===== config.mk =====
export PLATFORM = ihp-sg13g2
export DESIGN_NAME = agc_sequencer
export DESIGN_NICKNAME = d
export VERILOG_FILES = /design/src/rtl/agc_sequencer.sv
export SDC_FILE = /design/constraint.sdc
export NUM_CORES = 1
export LEC_CHECK = 0
export BUFFER_PORTS_ARGS = -buffer_cell sg13g2_buf_2
export CORE_ASPECT_RATIO = 0.8
export CORE_MARGIN = 24
export CORE_UTILIZATION = 35
export CTS_CLUSTER_DIAMETER = 200
export CTS_CLUSTER_SIZE = 7
export DETAILED_ROUTE_END_ITERATION = 16
export SETUP_SLACK_MARGIN = 0.5
export SLEW_MARGIN = 20
export SYNTH_ARGS = -nofsm -noshare
export SYNTH_HDL_FRONTEND = slang
export SYNTH_SLANG_ARGS = --single-unit

===== constraint.sdc =====
create_clock -name clk -period 1.7 [get_ports clk]
set_input_delay 0.085 -clock clk [delete_from_list [all_inputs] [get_ports clk]]
set_output_delay 0.085 -clock clk [all_outputs]
set_load 0.03 [all_outputs]

===== src/rtl/agc_sequencer.sv =====
// AGC control sequencer: owns pc, steps each instruction FETCH/[IDX]/DECODE/EX1..EX3 and drives all datapath controls.
// 3-5 cycles per instruction (+1 when indexed); halt_req stalls in HALT at instruction boundaries. Option: AGC_SEQ_INDEX_EN.
module agc_sequencer (
  input  logic        clk,
  input  logic        reset,
  input  logic [15:0] b_word,
  input  logic        x_sign,
  input  logic        x_zero,
  input  logic        halt_req,
  output logic [11:0] pc_addr,
  output logic [2:0]  alu_op,
  output logic [1:0]  MAddr_MUX,
  output logic [1:0]  A_MUX,
  output logic [1:0]  X_MUX,
  output logic [1:0]  Y_MUX,
  output logic [1:0]  Z_MUX,
  output logic [1:0]  Q_MUX,
  output logic        LP_MUX,
  output logic        B_MUX,
  output logic        LP_WE,
  output logic        G_WE,
  output logic        Q_WE,
  output logic        B_WE,
  output logic        A_WE,
  output logic        Y_WE,
  output logic        X_WE,
  output logic        Z_WE,
  output logic        mem_WE,
  output logic        instr_done,
  output logic        halted
);

  typedef enum logic [2:0] {RST, FETCH, IDX, DECODE, EX1, EX2, EX3, HALT} state_t;

  localparam logic [2:0] OP_TC    = 3'd0;
  localparam logic [2:0] OP_CCS   = 3'd1;
  localparam logic [2:0] OP_INDEX = 3'd2;
  localparam logic [2:0] OP_XCH   = 3'd3;
  localparam logic [2:0] OP_CS    = 3'd4;
  localparam logic [2:0] OP_TS    = 3'd5;
  localparam logic [2:0] OP_AD    = 3'd6;
  localparam logic [2:0] OP_MASK  = 3'd7;

  localparam logic [2:0] ALU_ADD = 3'd0;
  localparam logic [2:0] ALU_SUB = 3'd1;
  localparam logic [2:0] ALU_AND = 3'd2;

  localparam logic [1:0] MA_PC = 2'd0;
  localparam logic [1:0] MA_S  = 2'd1;

  state_t      state, nextState;
  logic [11:0] pc;
  logic [2:0]  opcode;
  logic        indexPending;
  logic        lastEx;
  logic        unusedParity;

  assign unusedParity = b_word[0];

  always_ff @(posedge clk) begin
    if (reset) begin
      state  <= RST;
      pc     <= 12'd0;
      opcode <= OP_TC;
    end else begin
      state <= nextState;
      if (state == DECODE) begin
        opcode <= b_word[15:13];
        pc     <= pc + 12'd1;
      end else if (state == EX1 && opcode == OP_TC) begin
        pc <= b_word[12:1];
      end else if (state == EX2 && opcode == OP_CCS) begin
        // skip encodes >0, +0, <0, -0 as 0..3
        pc <= pc + {10'd0, x_sign, x_zero};
      end
    end
  end

`ifdef AGC_SEQ_INDEX_EN
  always_ff @(posedge clk) begin
    if (reset) begin
      indexPending <= 1'b0;
    end else if (state == EX1 && opcode == OP_INDEX) begin
      indexPending <= 1'b1;
    end else if (state == IDX) begin
      indexPending <= 1'b0;
    end
  end
`else
  assign indexPending = 1'b0;
`endif

  always_comb begin
    nextState  = state;
    pc_addr    = pc;
    alu_op     = ALU_ADD;
    MAddr_MUX  = MA_PC;
    A_MUX      = 2'd0;
    X_MUX      = 2'd0;
    Y_MUX      = 2'd0;
    Z_MUX      = 2'd0;
    Q_MUX      = 2'd0;
    LP_MUX     = 1'b0;
    B_MUX      = 1'b0;
    LP_WE      = 1'b0;
    G_WE       = 1'b0;
    Q_WE       = 1'b0;
    B_WE       = 1'b0;
    A_WE       = 1'b0;
    Y_WE       = 1'b0;
    X_WE       = 1'b0;
    Z_WE       = 1'b0;
    mem_WE     = 1'b0;
    lastEx     = 1'b0;
    unique case (state)
      RST:    nextState = FETCH;
      FETCH: begin
        B_WE = 1'b1;
        if (indexPending) begin
          // load X from Z and Y from memory so IDX can add the index into B
          X_WE      = 1'b1;
          X_MUX     = 2'd1;
          Y_WE      = 1'b1;
          nextState = IDX;
        end else begin
          nextState = DECODE;
        end
      end
      IDX: begin
        B_WE      = 1'b1;
        B_MUX     = 1'b1;
        nextState = DECODE;
      end
      DECODE: nextState = EX1;
      EX1: begin
        nextState = EX2;
        case (opcode)
          OP_TC:  lastEx = 1'b1;
          OP_CCS: begin
            MAddr_MUX = MA_S;
            X_WE      = 1'b1;
            Y_WE      = 1'b1;
            Y_MUX     = 2'd2;
          end
          OP_INDEX: begin
`ifdef AGC_SEQ_INDEX_EN
            MAddr_MUX = MA_S;
            Z_WE      = 1'b1;
`endif
            lastEx = 1'b1;
          end
          OP_XCH: begin
            MAddr_MUX = MA_S;
            G_WE      = 1'b1;
          end
          OP_CS: begin
            MAddr_MUX = MA_S;
            A_WE      = 1'b1;
          end
          OP_TS: begin
            MAddr_MUX = MA_S;
            mem_WE    = 1'b1;
            lastEx    = 1'b1;
          end
          default: begin
            MAddr_MUX = MA_S;
            X_WE      = 1'b1;
            Y_WE      = 1'b1;
            Y_MUX     = 2'd1;
          end
        endcase
      end
      EX2: begin
        nextState = EX3;
        case (opcode)
          OP_CCS: begin
            alu_op = ALU_SUB;
            A_WE   = 1'b1;
            A_MUX  = 2'd1;
            lastEx = 1'b1;
          end
          OP_XCH: begin
            MAddr_MUX = MA_S;
            mem_WE    = 1'b1;
          end
          OP_CS: begin
            A_WE   = 1'b1;
            A_MUX  = 2'd2;
            lastEx = 1'b1;
          end
          OP_AD: begin
            alu_op = ALU_ADD;
            A_WE   = 1'b1;
            A_MUX  = 2'd1;
            lastEx = 1'b1;
          end
          OP_MASK: begin
            alu_op = ALU_AND;
            A_WE   = 1'b1;
            A_MUX  = 2'd1;
            lastEx = 1'b1;
          end
          default: lastEx = 1'b1;
        endcase
      end
      EX3: begin
        A_WE   = 1'b1;
        A_MUX  = 2'd3;
        lastEx = 1'b1;
      end
      HALT:    nextState = halt_req ? HALT : FETCH;
      default: nextState = RST;
    endcase
    if (lastEx) nextState = halt_req ? HALT : FETCH;
    instr_done = lastEx;
    halted     = (state == HALT);
  end

endmodule

==> results of run 1 <==
==> critical path: stages, from the launching register on <==
cell      delay, ps
dfrbpq_2        210
nor2b_2         170
buf_2           110
nand3_1         150
a221oi_1        270
a21oi_1         120
or3_1           140
==> cells in the final DEF, fill, tap and decap left out, types with 3 or more instances in the layout <==
| cell | count |
|---|---|
| nand2b_1 | 8 |
| nor2_1 | 12 |
| tielo | 12 |
| dfrbpq_1 | 9 |
| a22oi_1 | 6 |
| nand2_1 | 22 |
| nor4_2 | 4 |
| nand3_1 | 8 |
| tiehi | 18 |
| xnor2_1 | 6 |
| buf_1 | 43 |
| and2_1 | 6 |
| a221oi_1 | 10 |
| nor3_1 | 9 |
| nor2b_1 | 3 |
| inv_1 | 16 |
| buf_4 | 9 |
| a21oi_1 | 21 |
| o21ai_1 | 15 |
| buf_2 | 62 |
| nor4_1 | 6 |
| and4_1 | 3 |
| nand3b_1 | 3 |
| mux2_1 | 5 |
| a21o_1 | 10 |
| and3_1 | 3 |
| buf_8 | 5 |
| dfrbpq_2 | 9 |
| nor2_2 | 4 |
==> registers in the layout (all words and copies together), names as in the netlist <==
register  cells
pc_addr      12
opcode        3
state         3
==> cell type report <==
class	count	area [µm²]	share of cell area [%]
Timing Repair Buffer	113	1040	24.5
Inverter	14	76.2	1.79
Multi-Input combinational cell	181	1930	45.3
Sequential cell	18	898	21.1
Clock buffer	6	79.8	1.88
Clock inverter	2	10.9	0.256
Tie cell	30	218	5.12
==> repair_timing <==
action | in CTS | in global routing
resized for setup | 16 | 24
pin swaps | 11 | 15
setup buffers | 22 | 24
setup endpoints to repair | 21 | 21
gates cloned | 0 | 0
==> layer usage <==
layer	part of all wire [%]	track usage, %
Metal5	0	0
Metal4	4.2	0.223
Metal2	52	12.5
Metal3	44	8.75
==> kinds of logic (layout without fill, tap and decap cells) <==
group | count (synthesis) | in the layout | synth area share [%]
and+or+nand+nor | 106 | 106 | 32.0
AOI/OAI and AO/OA | 64 | 64 | 21.2
buffers and inverters | 43 | 135 | 13.3
DFF | 18 | 18 | 27.4
xor gates and xnor gates | 6 | 6 | 2.71
muxes | 5 | 5 | 2.82
other | 2 | 30 | 0.452
==> power groups by stage <==
stage / Combinational, µW / Sequential, µW / Clock [µW]
floorplan: 155 / 619 / 0
global placement: 189 / 616 / 0
detailed placement: 193 / 616 / 0
CTS: 210 / 610 / 235
global route: 264 / 613 / 253
finish: 241 / 611 / 227
==> worst max path at each step <==
stage                            start                        to
2_1_floorplan  pc_addr[4]$_SDFFE_PP0P_   pc_addr[9]$_SDFFE_PP0P_
3_3_place_gp    opcode[2]$_SDFFE_PP0P_   pc_addr[3]$_SDFFE_PP0P_
3_5_place_dp    opcode[2]$_SDFFE_PP0P_  pc_addr[11]$_SDFFE_PP0P_
4_1_cts        pc_addr[0]$_SDFFE_PP0P_   pc_addr[7]$_SDFFE_PP0P_
5_1_grt            state[2]$_SDFF_PP0_   pc_addr[3]$_SDFFE_PP0P_
6_report           state[2]$_SDFF_PP0_   pc_addr[3]$_SDFFE_PP0P_
==> metrics by stage <==
| stage | std cells | util (%) | hold WS (ps) |
|---|---|---|---|
| after floorplan | 272 | - | 191 |
| after global placement | 310 | 41.0 | 256 |
| after detailed placement | 310 | 41.0 | 258 |
| after CTS | 340 | 44.5 | 58.2 |
| after global routing | 364 | 47.8 | 58.2 |
| final | 364 | 47.8 | 61.3 |
==> results.sh, run 1 <==
export IMPL_cts_hold_buf=0
export IMPL_first_global_vias=1923
export IMPL_arrival_ps=1370
export IMPL_synth_commonest_cells="nand2_1 (24), a21oi_1 (23), buf_1 (19)"
export IMPL_n_tap_cell=0
export IMPL_metal3WireLength_um=3740
export IMPL_period_share_pct=76.2
export IMPL_start_kind="flip-flop"
export IMPL_clk_pin_slew_ps=40
export IMPL_wirelength_um=8560
export IMPL_finalClockSkew_ps=3.84
export IMPL_p_int_uw=816
export IMPL_syn_area_per_cell_um2=13.2
export IMPL_hp_class="primary input to flip-flop"
export IMPL_dr_wl_metal4_um=361
export IMPL_n_fill_cell=578
export IMPL_pwr_share_seq_pct=56.7
export IMPL_yosys_register_bits=18
export IMPL_syn_inst=244
export IMPL_cts_tree="built"
export IMPL_antenna_found_initial=0
export IMPL_r2r_slack_ps=400
export IMPL_first_pass_iters=4
export IMPL_worst_hold_startpoint="reset"
export IMPL_fin_crit_ps=1300
export IMPL_vias_per_cell=5.55
export IMPL_ant_nets=0
export IMPL_clockPowerShare_pct=21.0
export IMPL_gr_total_overflow=0
export IMPL_maxSlewViolCount=0
export IMPL_final_setup_viol_count=0
export IMPL_portBuffers=47
export IMPL_ys_seq_area_share_pct=27.4
export IMPL_tightestPinTransition_ps=267
export IMPL_coreArea_um2=8900
export IMPL_synth_top_cell_area_share_pct=27.4
export IMPL_gp_congestion=0.500
export IMPL_synth_flop_cell="dfrbpq_1"
export IMPL_wl_per_cell_um=23.5
export IMPL_layout_nets=384
export IMPL_yosysWarnings=1
export IMPL_final_area_um2=4250
export IMPL_dr_first_iter_drc_count=107
export IMPL_insertion_delay_ps=190
export IMPL_totalPowerFinal_uw=1080
export IMPL_clock_sinks=18
export IMPL_die_area_um2=20700
export IMPL_grtUsageTotal_pct=5.24
export IMPL_grt_pass1_wl_um=12300
export IMPL_synth_area_um2=3210
export IMPL_root_buffer="buf_4"
export IMPL_relSlewSlack_pct=89.4
export IMPL_r2r_end="pc_addr[3]$_SDFFE_PP0P_"
export IMPL_p_sw_share_pct=24.3
export IMPL_crit_path_max_fanout=6
export IMPL_status="completed"
export IMPL_drc_errors=0
export IMPL_drive_gt1_share_pct=28.0
export IMPL_min_path_cells=2
export IMPL_drv_fanout=0
export IMPL_min_to="opcode[0]$_SDFFE_PP0P_"
export IMPL_crit_required_ps=1770
export IMPL_wl_metal2_um=4450
export IMPL_power_frac_comb_pct=22.3
export IMPL_power_density_nw_per_um2=254
export IMPL_yosysTopAreaCell="dfrbpq_1"
export IMPL_start_util_pct=36.1
export IMPL_cts_max_path_buffers=2
export IMPL_die_width_um=155
export IMPL_grt_max_degree=9
export IMPL_h_tree_depth=2
export IMPL_die_h_um=134
export IMPL_critPathKind="flip-flop to flip-flop"
export IMPL_rsz0062_at_grt="yes"
export IMPL_fin_setup_tns_ps=0
export IMPL_end_kind="flip-flop"
export IMPL_p_leak_uw=0.307
export IMPL_hpwl_um=6460
export IMPL_ff2ff_path_depth=6
export IMPL_r2r_start="state[2]$_SDFF_PP0_"
export IMPL_num_vias=2021
export IMPL_max_freq_mhz=772
export IMPL_worst_slack_ps=404
export IMPL_area_growth_syn_to_layout_pct=32.4
export IMPL_rows=22
export IMPL_synth_most_common_cell="nand2_1"
export IMPL_antenna_cells=0
export IMPL_drv_cap=0
export IMPL_place_area_um2=3650
export IMPL_yosys_top_cells_area="dfrbpq_1 (27%), a21oi_1 (6.5%), nand2_1 (5.4%), a221oi_1 (4.5%), buf_8 (4.4%)"
export IMPL_ioPinCount=61
export IMPL_ir_worst_vdd_mv=2.16
export IMPL_yosysUniqueCellTypes=33
export IMPL_cts_inserted_buffers=5
export IMPL_preCtsSetupSlack_ps=313
export IMPL_hold_violations=0
export IMPL_p_sw_uw=263
No activity file was read; power rests on OpenSTA's default activity.
==> run 2: changes to the inputs <==
- clock period: 1.7 -> 1.1 ns (I/O delays scaled with it)
==> results.sh, run 2 (synthesis gave the netlist of run 1 again) <==
export IMPL_status="complete, but fails checks"
export IMPL_violations="negative setup slack"
export IMPL_crit_family="compound AO/OA/AOI/OAI gates"
export IMPL_power_frac_comb_pct=32.0
export IMPL_ir_worst_vdd_mv=4.37
export IMPL_coreArea_um2=8900
export IMPL_layout_commonest_cell="buf_1"
export IMPL_critPathKind="flip-flop to flip-flop"
export IMPL_largest_reg_flops=12
export IMPL_grt_max_degree=9
export IMPL_tightestPinTransition_ps=289
export IMPL_drc_errors=0
export IMPL_antenna_found_initial=0
export IMPL_maxSlewViolCount=0
export IMPL_cp_slowest_cell="nor4_2"
export IMPL_first_global_vias=2242
export IMPL_hold_slack_ps=37.1
export IMPL_die_width_um=155
export IMPL_rows=22
export IMPL_path_buf_inv=1
export IMPL_layout_common_cells="buf_1 (72), buf_8 (43), buf_2 (40)"
export IMPL_busiest_layer="Metal2"
export IMPL_hp_class="primary input to flip-flop"
export IMPL_start_kind="flip-flop"
export IMPL_wirelength_um=11500
export IMPL_grt_metal4_usage_pct=0.134
export IMPL_clk_pin_slew_ps=40
export IMPL_grtUsageTotal_pct=6.25
export IMPL_vias_per_cell=5.87
export IMPL_stdcell_count=422
export IMPL_portBuffers=47
export IMPL_ant_nets=0
export IMPL_clock_sinks=18
export IMPL_cts_inserted_buffers=5
export IMPL_num_vias=2478
export IMPL_drv_cap=0
export IMPL_die_h_um=134
export IMPL_start_util_pct=36.1
export IMPL_n_fill_cell=417
export IMPL_insertion_delay_ps=190
export IMPL_first_pass_iters=4
export IMPL_slowest_delay_ps=230
export IMPL_root_buffer="buf_4"
export IMPL_cts_tree="built"
export IMPL_dp_cells=369
export IMPL_drive_gt1_share_pct=40.8
export IMPL_n_tap_cell=0
export IMPL_cp_cell_sequence="buf_2 > nor4_2 > a221oi_1 > a221oi_1 > a21oi_1 > or3_1"
export IMPL_grt_pass1_wl_um=14600
export IMPL_p_sw_uw=497
export IMPL_antenna_cells=0
export IMPL_fin_crit_ps=1320
export IMPL_final_setup_viol_count=25
export IMPL_h_tree_depth=2
export IMPL_finalClockSkew_ps=4.68
export IMPL_pwr_share_seq_pct=49.4
export IMPL_cts_max_path_buffers=2
export IMPL_final_area_um2=5780
export IMPL_cpMostUsedCell="a221oi_1"
export IMPL_ioPinCount=61
export IMPL_drv_fanout=0
export IMPL_preCtsSetupSlack_ps=-55.6
export IMPL_rsz0062_at_grt="yes"
export IMPL_max_freq_mhz=760
export IMPL_arrival_ps=1390
export IMPL_layout_nets=442
export IMPL_crit_path_max_fanout=4
export IMPL_crit_required_ps=1180
export IMPL_worst_slack_ps=-216
export IMPL_p_int_uw=1420
export IMPL_period_share_pct=120
export IMPL_wl_per_cell_um=27.3
export IMPL_metal2_usage_pct=15.6
export IMPL_place_area_um2=4220
export IMPL_use_metal3_pct=10.0
export IMPL_end_kind="flip-flop"
export IMPL_p_leak_uw=0.263
export IMPL_area_growth_syn_to_layout_pct=80.0
export IMPL_p_sw_share_pct=25.9
export IMPL_hpwl_um=6960
export IMPL_hold_violations=0
export IMPL_gp_congestion=0.493
export IMPL_gr_total_overflow=0
export IMPL_die_area_um2=20700
export IMPL_power_density_nw_per_um2=332
export IMPL_clockPowerShare_pct=18.7
export IMPL_relSlewSlack_pct=88.5
export IMPL_dr_first_iter_drc_count=155
-- run 2: layout make-up --
type	count	area, µm²	share of cell area, %
sequential	18	913	15.8
inverter	14	88.9	1.54
timing repair buffer	171	2390	41.3
tie	30	218	3.77
clock buffer	6	79.8	1.38
clock inverter	2	10.9	0.188
multi-input combinational	181	2090	36.1
-- run 2: repair_timing --
item / CTS / global route
pin swaps: 25 / 31
resized for setup: 110 / 41
setup buffers: 29 / 16
hold buffers: 0 / 0
endpoints found under the setup margin: 45 / 44
-- run 2: final timing paths --
path	from	end	depth (start not counted)	slack, ps
max	state[0]$_SDFF_PP0_	pc_addr[3]$_SDFFE_PP0P_	6	-220
min	b_word[14]	opcode[1]$_SDFFE_PP0P_	3	40
max reg2reg	state[0]$_SDFF_PP0_	pc_addr[3]$_SDFFE_PP0P_	6	-220
min reg2reg	pc_addr[9]$_SDFFE_PP0P_	pc_addr[9]$_SDFFE_PP0P_	2	350
-- run 2: power groups by stage --
stage / clock network [µW] / logic [µW] / registers [µW]
CTS: 362 / 509 / 945
finish: 358 / 614 / 948
detailed placement: 0 / 361 / 952
floorplan: 0 / 274 / 960
global route: 390 / 653 / 949
global placement: 0 / 356 / 950
-- run 2: tightest hold or removal path, delay by kind of cell --
| family | cells | cell delay, ps |
|---|---|---|
| AND/OR/NAND/NOR | 1 | 40 |
| buffers and inverters | 1 | 60 |
| AO/OA/AOI/OAI | 1 | 40 |
-- run 2: layer usage --
| metal | share of wire [%] | wire length, µm |
|---|---|---|
| Metal4 | 9.5 | 1100 |
| Metal2 | 49 | 5690 |
| Metal3 | 41 | 4700 |
| Metal5 | 0.34 | 39 |
-- run 2: metrics by stage --
| step | total power [µW] | setup TNS, ps | util, % |
|---|---|---|---|
| global route | 1990 | -5330 | 65.0 |
| detailed placement | 1310 | -355 | 47.4 |
| floorplan | 1230 | -366 | - |
| global placement | 1310 | -26.7 | 47.4 |
| finish | 1920 | -3310 | 65.0 |
| CTS | 1820 | -539 | 59.0 |
==> run 3: changes to the inputs <==
- CORE_MARGIN: 24 -> 20
==> results.sh, run 3 (synthesis gave the netlist of run 1 again) <==
export IMPL_status="complete, but fails checks"
export IMPL_violations="negative setup slack"
export IMPL_die_h_um=126
export IMPL_utilization_pct=72.0
export IMPL_preCtsSetupSlack_ps=-55.4
export IMPL_n_tap_cell=0
export IMPL_worst_slack_ps=-219
export IMPL_cts_inserted_buffers=5
export IMPL_die_area_um2=18500
export IMPL_dr_wl_metal4_um=1860
export IMPL_power_frac_comb_pct=35.2
export IMPL_p_leak_uw=0.232
export IMPL_wl_per_cell_um=30.4
export IMPL_portBuffers=47
export IMPL_min_to="opcode[1]$_SDFFE_PP0P_"
export IMPL_layout_nets=455
export IMPL_min_path_cells=3
export IMPL_max_freq_mhz=758
export IMPL_arrival_ps=1400
export IMPL_multiInputGateArea_um2=2140
export IMPL_hold_violations=0
export IMPL_tightestPinTransition_ps=231
export IMPL_p_sw_uw=535
export IMPL_p_int_uw=1480
export IMPL_first_global_vias=2415
export IMPL_grt_pass1_wl_um=15700
export IMPL_drive_gt1_share_pct=44.8
export IMPL_clock_sinks=18
export IMPL_antenna_found_initial=0
export IMPL_r2r_end="pc_addr[3]$_SDFFE_PP0P_"
export IMPL_wl_metal2_um=6130
export IMPL_clk_pin_slew_ps=50
export IMPL_r2r_start="opcode[0]$_SDFFE_PP0P_"
export IMPL_gr_total_overflow=0
export IMPL_ioPinCount=61
export IMPL_maxSlewViolCount=0
export IMPL_root_buffer="buf_4"
export IMPL_final_setup_viol_count=30
export IMPL_area_growth_syn_to_layout_pct=89.6
export IMPL_largest_reg_flops=12
export IMPL_metal3WireLength_um=5160
export IMPL_clockPowerShare_pct=17.9
export IMPL_place_area_um2=4150
export IMPL_ff2ff_path_depth=6
export IMPL_insertion_delay_ps=190
export IMPL_cts_tree="built"
export IMPL_start_kind="flip-flop"
export IMPL_crit_path_max_fanout=3
export IMPL_grt_max_degree=9
export IMPL_num_vias=2744
export IMPL_coreArea_um2=8460
export IMPL_dr_first_iter_drc_count=247
export IMPL_layout_commonest_cell="buf_1"
export IMPL_die_width_um=147
export IMPL_finalClockSkew_ps=5.37
export IMPL_gp_congestion=0.504
export IMPL_drc_errors=0
export IMPL_hp_class="primary input to flip-flop"
export IMPL_power_density_nw_per_um2=332
export IMPL_layout_common_cells="buf_1 (71), buf_2 (52), buf_8 (47)"
export IMPL_relSlewSlack_pct=90.8
export IMPL_drv_fanout=0
export IMPL_first_pass_iters=4
export IMPL_antenna_cells=0
export IMPL_vias_per_cell=6.31
export IMPL_worst_hold_startpoint="b_word[14]"
export IMPL_r2r_slack_ps=-220
export IMPL_start_util_pct=38.0
export IMPL_period_share_pct=120
export IMPL_cts_hold_buf=0
export IMPL_wirelength_um=13200
export IMPL_p_sw_share_pct=26.5
export IMPL_pwr_share_seq_pct=46.9
export IMPL_n_fill_cell=325
export IMPL_fin_crit_ps=1320
export IMPL_cts_max_path_buffers=2
export IMPL_rows=21
export IMPL_end_kind="flip-flop"
export IMPL_top_layer="Metal5"
export IMPL_ir_worst_vdd_mv=4.26
export IMPL_totalPowerFinal_uw=2020
export IMPL_h_tree_depth=2
export IMPL_final_area_um2=6090
export IMPL_grtUsageTotal_pct=7.58
export IMPL_ant_nets=0
export IMPL_seq_area_um2=909
export IMPL_crit_required_ps=1180
export IMPL_hpwl_um=6850
export IMPL_drv_cap=0
export IMPL_critPathKind="flip-flop to flip-flop"
export IMPL_rsz0062_at_grt="yes"
## run 3: changes by cell type in the layout (fill, tap and decap cells not counted), sizes merged
cell / before / now
buf: 177 / 190
## run 3: what timing repair did
item,4_1_cts,5_1_grt
setup buffers,41,28
setup endpoints to repair,45,45
gates cloned,0,0
pin swaps,36,29
gates resized for setup,125,50
## run 3: area by class of cell
| cell class | count | area share (%) |
|---|---|---|
| repair buffers | 184 | 43.4 |
| multi-input cells | 181 | 35.1 |
| flip-flops and latches | 18 | 14.9 |
| tie cells | 30 | 3.57 |
| inverters | 14 | 1.46 |
| clock buffers | 6 | 1.31 |
| clock inverters | 2 | 0.179 |
## run 3: layer usage
layer	vias to the layer above	track usage, %
Metal5	-	0
Metal4	8	1.11
Metal1	1225	-
Metal2	1262	18.7
Metal3	249	11.6
## run 3: stage by stage
step / hold slack [ps] / TNS [ps] / instances
final: 35.8 / -2790 / 435
after global routing: 33.9 / -4270 / 435
after CTS: 30.6 / -294 / 407
after detailed placement: 235 / -375 / 358
after global placement: 236 / -209 / 358
after floorplan: 164 / -366 / 272
## run 3: how the worst max path moves through the flow
stage                              endpoint  cells after the start  slack [ps]                    start
CTS                 pc_addr[3]$_SDFFE_PP0P_                      6         -40      state[0]$_SDFF_PP0_
floorplan           pc_addr[9]$_SDFFE_PP0P_                      5        -130  pc_addr[4]$_SDFFE_PP0P_
global placement    pc_addr[3]$_SDFFE_PP0P_                      5         -50      state[0]$_SDFF_PP0_
finish              pc_addr[3]$_SDFFE_PP0P_                      6        -220   opcode[0]$_SDFFE_PP0P_
global route        pc_addr[3]$_SDFFE_PP0P_                      6        -270   opcode[0]$_SDFFE_PP0P_
detailed placement      state[2]$_SDFF_PP0_                      6         -60   opcode[0]$_SDFFE_PP0P_
## run 3: power groups by stage
stage | registers, µW | clock network, µW | logic, µW
floorplan | 960 | 0 | 274
global placement | 950 | 0 | 354
detailed placement | 951 | 0 | 360
CTS | 944 | 366 | 540
global route | 949 | 393 | 744
finish | 947 | 361 | 712
## run 3: worst max-delay path, stage by stage, from the launching register on
cell	delay [ps]
dfrbpq_2	220
buf_1	100
xnor2_1	140
nand3_1	170
a221oi_1	270
a21oi_1	150
or3_1	160
